### src/rtl/boc_prn_corr.sv
// boc_prn_corr: despreads I/Q samples against the local BOC/PRN chip stream and
// produces early/prompt/late I/Q integrate-and-dump results once per code period.
//
// Ports:
//   rx_clk, rx_rst (sync, active-low)
//   rx_corr_paral[1] enable, [0] BOC wipe-off
//   rx_sample_vld qualifies rx_sample_i/q, rx_loc_boc/prn, rx_prn_sop/eop
//   tx_corr_{ie,qe,ip,qp,il,ql} dump outputs
//   tx_dump_vld 1-cycle dump strobe
//   tx_sop_err sticky sop-mid-period flag
module boc_prn_corr #(
  parameter int SAMP_WIDTH = 4,
  parameter int ACC_WIDTH  = 24,
  parameter int SPACING    = 2
) (
  input  logic                  rx_clk,
  input  logic                  rx_rst,
  input  logic [1:0]            rx_corr_paral,
  input  logic                  rx_sample_vld,
  input  logic [SAMP_WIDTH-1:0] rx_sample_i,
  input  logic [SAMP_WIDTH-1:0] rx_sample_q,
  input  logic                  rx_loc_boc,
  input  logic                  rx_loc_prn,
  input  logic                  rx_prn_sop,
  input  logic                  rx_prn_eop,
  output logic [ACC_WIDTH-1:0]  tx_corr_ie,
  output logic [ACC_WIDTH-1:0]  tx_corr_qe,
  output logic [ACC_WIDTH-1:0]  tx_corr_ip,
  output logic [ACC_WIDTH-1:0]  tx_corr_qp,
  output logic [ACC_WIDTH-1:0]  tx_corr_il,
  output logic [ACC_WIDTH-1:0]  tx_corr_ql,
  output logic                  tx_dump_vld,
  output logic                  tx_sop_err
);

  localparam int DL = 2 * SPACING;

  localparam logic IDLE  = 1'b0;
  localparam logic ACCUM = 1'b1;

  localparam logic [ACC_WIDTH-1:0] ACC_MAX =
    {1'b0, {(ACC_WIDTH-1){1'b1}}};
  localparam logic [ACC_WIDTH-1:0] ACC_MIN =
    {1'b1, {(ACC_WIDTH-1){1'b0}}};

  logic                 state;
  logic [DL-1:0]        dl;
  logic                 chip;
  logic [2:0]           tap;
  logic [ACC_WIDTH-1:0] si_ext;
  logic [ACC_WIDTH-1:0] sq_ext;
  logic [ACC_WIDTH-1:0] acc_i  [3];
  logic [ACC_WIDTH-1:0] acc_q  [3];
  logic [ACC_WIDTH-1:0] nxt_i  [3];
  logic [ACC_WIDTH-1:0] nxt_q  [3];
  logic [ACC_WIDTH-1:0] dump_i [3];
  logic [ACC_WIDTH-1:0] dump_q [3];
  logic                 en;
  logic                 load;
  logic                 take;

  function automatic logic [ACC_WIDTH-1:0] sat_add(
    input logic [ACC_WIDTH-1:0] a,
    input logic [ACC_WIDTH-1:0] b
  );
    logic [ACC_WIDTH:0] s;
    s = {a[ACC_WIDTH-1], a} + {b[ACC_WIDTH-1], b};
    // Top two bits disagree only on overflow; the sign bit picks the rail.
    if (s[ACC_WIDTH] != s[ACC_WIDTH-1])
      return s[ACC_WIDTH] ? ACC_MIN : ACC_MAX;
    return s[ACC_WIDTH-1:0];
  endfunction

  assign chip = rx_corr_paral[0] ? (rx_loc_boc ^ rx_loc_prn)
                                 : rx_loc_prn;
  // Index 0 early, 1 prompt, 2 late.
  assign tap  = {dl[DL-1], dl[SPACING-1], chip};
  assign en   = rx_corr_paral[1];
  assign load = rx_prn_sop;
  // A sample joins a period when it opens one or falls inside one.
  assign take = en && rx_sample_vld && (rx_prn_sop || state == ACCUM);

  always_comb begin
    si_ext = {{(ACC_WIDTH-SAMP_WIDTH){rx_sample_i[SAMP_WIDTH-1]}},
              rx_sample_i};
    sq_ext = {{(ACC_WIDTH-SAMP_WIDTH){rx_sample_q[SAMP_WIDTH-1]}},
              rx_sample_q};
    for (int k = 0; k < 3; k++) begin
      nxt_i[k] = tap[k] ? -si_ext : si_ext;
      nxt_q[k] = tap[k] ? -sq_ext : sq_ext;
      if (!load) begin
        nxt_i[k] = sat_add(acc_i[k], nxt_i[k]);
        nxt_q[k] = sat_add(acc_q[k], nxt_q[k]);
      end
    end
  end

  always_ff @(posedge rx_clk) begin
    if (!rx_rst) begin
      state       <= IDLE;
      dl          <= '0;
      tx_dump_vld <= 1'b0;
      tx_sop_err  <= 1'b0;
      for (int k = 0; k < 3; k++) begin
        acc_i[k]  <= '0;
        acc_q[k]  <= '0;
        dump_i[k] <= '0;
        dump_q[k] <= '0;
      end
    end else begin
      tx_dump_vld <= 1'b0;
      if (rx_sample_vld)
        dl <= {dl[DL-2:0], chip};
      if (!en) begin
        state <= IDLE;
        for (int k = 0; k < 3; k++) begin
          acc_i[k] <= '0;
          acc_q[k] <= '0;
        end
      end else if (take) begin
        if (rx_prn_sop && state == ACCUM)
          tx_sop_err <= 1'b1;
        if (rx_prn_eop) begin
          state       <= IDLE;
          tx_dump_vld <= 1'b1;
          for (int k = 0; k < 3; k++) begin
            dump_i[k] <= nxt_i[k];
            dump_q[k] <= nxt_q[k];
          end
        end else begin
          state <= ACCUM;
          for (int k = 0; k < 3; k++) begin
            acc_i[k] <= nxt_i[k];
            acc_q[k] <= nxt_q[k];
          end
        end
      end
    end
  end

  assign tx_corr_ie = dump_i[0];
  assign tx_corr_qe = dump_q[0];
  assign tx_corr_ip = dump_i[1];
  assign tx_corr_qp = dump_q[1];
  assign tx_corr_il = dump_i[2];
  assign tx_corr_ql = dump_q[2];

endmodule

### config.mk
export PLATFORM = ihp-sg13g2
export DESIGN_NAME = boc_prn_corr
export DESIGN_NICKNAME = d
export VERILOG_FILES = /design/src/rtl/boc_prn_corr.sv
export SDC_FILE = /design/constraint.sdc
export NUM_CORES = 1
export LEC_CHECK = 0
export ABC_AREA = 1
export ABC_CLOCK_PERIOD_IN_PS = 3200
export BUFFER_PORTS_ARGS = -buffer_cell sg13g2_buf_2
export CAP_MARGIN = 20
export CORE_MARGIN = 20
export CORE_UTILIZATION = 33
export CTS_BUF_LIST = sg13g2_buf_4 sg13g2_buf_8
export DETAILED_ROUTE_END_ITERATION = 10
export GPL_ROUTABILITY_DRIVEN = 0
export PLACE_DENSITY = 0.47
export SYNTH_ARGS = -nofsm -noshare
export SYNTH_HDL_FRONTEND = slang
export SYNTH_SLANG_ARGS = --single-unit
### constraint.sdc
create_clock -name rx_clk -period 3.2 [get_ports rx_clk]
set_input_delay 0.64 -clock rx_clk [delete_from_list [all_inputs] [get_ports rx_clk]]
set_output_delay 0.64 -clock rx_clk [all_outputs]
set_load 0.01 [all_outputs]
**Yosys cells after proc, flatten, opt, wreduce, memory -nomap -nowiden**

Memory sizes are Yosys's and may differ from the RTL's.
Cells that the tools add are included.

- Input bits: 17
- Register bits: 7
- Memory bits (writable): 288
- Memories kept: 4

- Add/sub/neg operators: 8
- Multiplexer cells: 75
- Bitwise logic cells: 19
- Equal/unequal tests: 6
- Reduce and logical (&&, ||, !) cells: 6

Memories:

| memory | words | width | rd ports | clocked after Yosys merged registers in | wr ports | RTL line | RTL |
|---|---|---|---|---|---|---|---|
| acc_i | 3 | 24 | 3 | 0 | 3 | 52 | `logic [ACC_WIDTH-1:0] acc_i [3];` |
| acc_q | 3 | 24 | 3 | 0 | 3 | 53 | `logic [ACC_WIDTH-1:0] acc_q [3];` |
| dump_i | 3 | 24 | 3 | 0 | 3 | 56 | `logic [ACC_WIDTH-1:0] dump_i [3];` |
| dump_q | 3 | 24 | 3 | 0 | 3 | 57 | `logic [ACC_WIDTH-1:0] dump_q [3];` |

Operator list:

| cell | count |
|---|---|
| $mux 24 | 48 |
| $add 24x24->25 | 6 |
| $neg 24->24 | 2 |
| $mux 1 | 27 |
| $or 1x1->1 | 18 |
| $ne 1x1->1 | 6 |
| $logic_and 1x1->1 | 3 |
| $reduce_and 3->1 | 1 |
| $reduce_and 2->1 | 1 |
| $logic_or 1x1->1 | 1 |
| $xor 1x1->1 | 1 |

**Longest topological paths before layout**

- Word-level depth: 10
- Mapped depth: 35
- Depth with buffers taken out: 34

**Worst setup path after synthesis**

Ideal clock, no wire load.

- Path type: input to register
- Start: input rx_sample_q[1]
- End: memory acc_q[2][4] (netlist: acc_q[0][52])
- Library setup time: 0.128 ns
- Arrival time: 2.807 ns
- Cell stages on the path: 28
- Slack: 0.264 ns
- Cells stage by stage: buf_8 > nor2_2 > xnor2_1 > a21oi_2 > and2_1 > buf_4 > nor2_2 > nand2_2 > nand2_2 > nand3_1 > nand3_1 > nand3_1 > o21ai_1 > nand2_2 > nand3_1 > nand3_1 > nand2_2 > inv_2 > o21ai_1 > nand3_1 > nand2_2 > nand3_1 > nand3_1 > buf_8 > buf_16 > nand3_1 > a21o_1 > o21ai_1

RTL lines:

| what | RTL line | RTL |
|---|---|---|
| start, declared | 21 | `input logic [SAMP_WIDTH-1:0] rx_sample_q,` |
| end, declared | 53 |  |

==> results.sh <==
export IMPL_status="complete, no violations"
export IMPL_cts_buffers=47
export IMPL_max_vdd_ir_drop_mv=4.29
export IMPL_clock_latency_ps=320
export IMPL_crit_buf_inv=4
export IMPL_rsz0062_at_grt="yes"
export IMPL_drt_iter0_drc=689
export IMPL_finalSetupViolations=0
export IMPL_synth_area_leaders="dfrbpq_1 41%, nand2_1 17%, o21ai_1 8.1%, xnor2_1 6.1%, nand3_1 6.0%"
export IMPL_yosysWarnings=1
export IMPL_die_w_um=368
export IMPL_antenna_found_initial=0
export IMPL_total_power_mw=8.43
export IMPL_dr_pass1_iters=5
export IMPL_grt_overflow=0
export IMPL_synth_cell_type_count=34
export IMPL_area_delta_synth_final_pct=18.9
export IMPL_worst_slew_pin_slew_ps=709
export IMPL_cp_top_family="simple AND/OR/NAND/NOR gates"
export IMPL_pin_count=163
export IMPL_rows=86
export IMPL_required_ps=3390
export IMPL_synth_top_area_cell="dfrbpq_1"
export IMPL_worstSetupStartpointType="primary input"
export IMPL_swShare_pct=21.0
export IMPL_synthesis_area_um2=35500
export IMPL_syn_inst=2743
export IMPL_grt_pass1_wl_um=125000
export IMPL_timing_fmax_mhz=337
export IMPL_critPathArrivalTime_ps=3150
export IMPL_vias_per_cell=5.20
export IMPL_period_share_pct=92.7
export IMPL_cpPeakStageDelay_ps=180
export IMPL_fillers=7089
export IMPL_grt_pass1_vias=18900
export IMPL_multi_input_area_um2=17900
export IMPL_fin_nets=3522
export IMPL_register_area_um2=14500
export IMPL_grt_max_degree=9
export IMPL_port_buffer_count=162
export IMPL_drc=0
export IMPL_hold_viol=0
export IMPL_cts_path_max_buffers=3
export IMPL_crit_path_frequent_cell="nand3_1"
export IMPL_final_cell_mix="814 x nand2_1, 376 x buf_1, 318 x o21ai_1, 295 x dfrbpq_1, 295 x tiehi"
export IMPL_endpoint_kind="flop"
export IMPL_htreeDepth=3
export IMPL_taps=0
export IMPL_drv_slew=0
export IMPL_p_switching_mw=1.77
export IMPL_hold_class="flop to flop"
export IMPL_drv_fanout=0
export IMPL_core_area_um2=107000
export IMPL_p_int_mw=6.66
export IMPL_seqPwrFrac_pct=60.9
export IMPL_cts_tree="done"
export IMPL_skew_ps=11.5
export IMPL_cap_viol_max_count=0
export IMPL_antenna_cells=0
export IMPL_synth_seq_area_share_pct=40.7
export IMPL_wire_per_inst_um=23.0
export IMPL_drive_above_1_share_pct=11.4
export IMPL_crit_type="primary input to flop"
export IMPL_syn_avg_cell_area_um2=13.0
export IMPL_path_clk_slew_ps=30
export IMPL_cts_root_buf="buf_8"
export IMPL_synth_top_area_share_pct=40.7
export IMPL_worstPathMaxFanout=5
export IMPL_initial_core_util_pct=33.4
export IMPL_die_h_um=368
export IMPL_num_vias=18300
export IMPL_layout_cells_non_filler=3512
export IMPL_slowest_stage="a21o_1"
export IMPL_wirelength_um=80800
export IMPL_postRouteAntennaNets=0
export IMPL_clkPwrFrac_pct=25.7
export IMPL_cts_sinks=295
export IMPL_grt_total_usage_pct=7.71
export IMPL_final_common_cell="nand2_1"
export IMPL_hpwl_um=64700
export IMPL_relSlewSlack_pct=71.7
export IMPL_comb_power_share_pct=13.4
export IMPL_die_area_um2=136000
export IMPL_p_leak_nw=4140
export IMPL_period_needed_ps=2970
export IMPL_ys_ff_latch=295
export IMPL_power_density_nw_per_um2=199
export IMPL_dp_cells=3438
[stage by stage]
stage	setup WS, ps	TNS, ps	utilization [%]	hold slack [ps]	instance area, um2
2_1_floorplan	264	0	-	267	37700
5_1_grt	-16.1	-57.1	39.7	304	42300
4_1_cts	189	0	39.4	293	42000
3_5_place_dp	-200	-20930	38.2	282	40800
3_3_place_gp	-175	-11080	38.2	278	40800
6_report	234	0	39.7	288	42300
[power groups by stage]
stage | Clock [mW] | Sequential [mW] | Combinational, mW
2_1_floorplan | 0 | 5.18 | 0.773
3_3_place_gp | 0 | 5.18 | 1.11
3_5_place_dp | 0 | 5.19 | 1.11
4_1_cts | 2.24 | 5.13 | 1.12
5_1_grt | 2.39 | 5.13 | 1.28
6_report | 2.17 | 5.13 | 1.13
[state kept, by name (all words and copies together) (netlist names)]
register and flops:
tx_sop_err 1, dl 4, acc_q 72, state 1
tx_dump_vld 1, dump_q 72, dump_i 72, acc_i 72
[kinds of logic (layout without fill, tap and decap cells)]
kind of cell           after synthesis  in the layout  synth area share [%]
AO/OA/AOI/OAI                      422            422                  11.2
AND/OR/NAND/NOR                   1374           1374                  30.7
buffers and inverters              446            921                  9.04
flip-flops                         295            295                  40.7
XOR/XNOR                           205            205                  8.37
other                                1            295                0.0204
[metal layers]
metal   GRT usage [%]  up-vias  wire [um]
Metal2           17.5     7945      41100
Metal1              -    10100          -
Metal3           13.6      199      38600
Metal5              0        -          0
Metal4              0        0       1060
[synth_stat cells (all sizes together)]
cell type  number
a21o            7
a21oi          93
a221oi          2
a22oi           2
and2           16
and3            1
buf           188
dfrbpq        295
inv           258
nand2         891
nand2b         19
nand3         235
nand3b          9
nand4           9
nor2          147
nor2b          26
nor3           14
nor4            1
o21ai         318
or2             6
tiehi           1
xnor2         149
xor2           56
[tightest hold or removal path: stages, from the launching register on]
cell,delay (ps)
dfrbpq_1,180
nand2_1,40
o21ai_1,40
[area by class of cell]
type | instances | area share [%]
Tie cell | 295 | 5.06
Sequential cell | 295 | 34.2
Timing Repair Buffer | 607 | 12.2
Clock inverter | 7 | 0.0987
Clock buffer | 49 | 2.73
Multi-Input combinational cell | 2001 | 42.4
Inverter | 258 | 3.36
[what timing repair did]
item,CTS,global route
resized for setup,0,27
hold buffers,0,0
setup buffers,0,18
endpoints found under the setup margin,0,156
[final timing paths]
kind	from	depth (start not counted)	slack, ps	end
worst min register to register	dump_q[0][45]	2	290	dump_q[0][45]
worst max register to register	dl[1]	25	450	dump_q[0][32]
worst min-delay path	dump_q[0][45]	2	290	dump_q[0][45]
worst max-delay path	rx_sample_q[1]	27	230	dump_q[0][52]
Power figures use the tool's default switching activity.
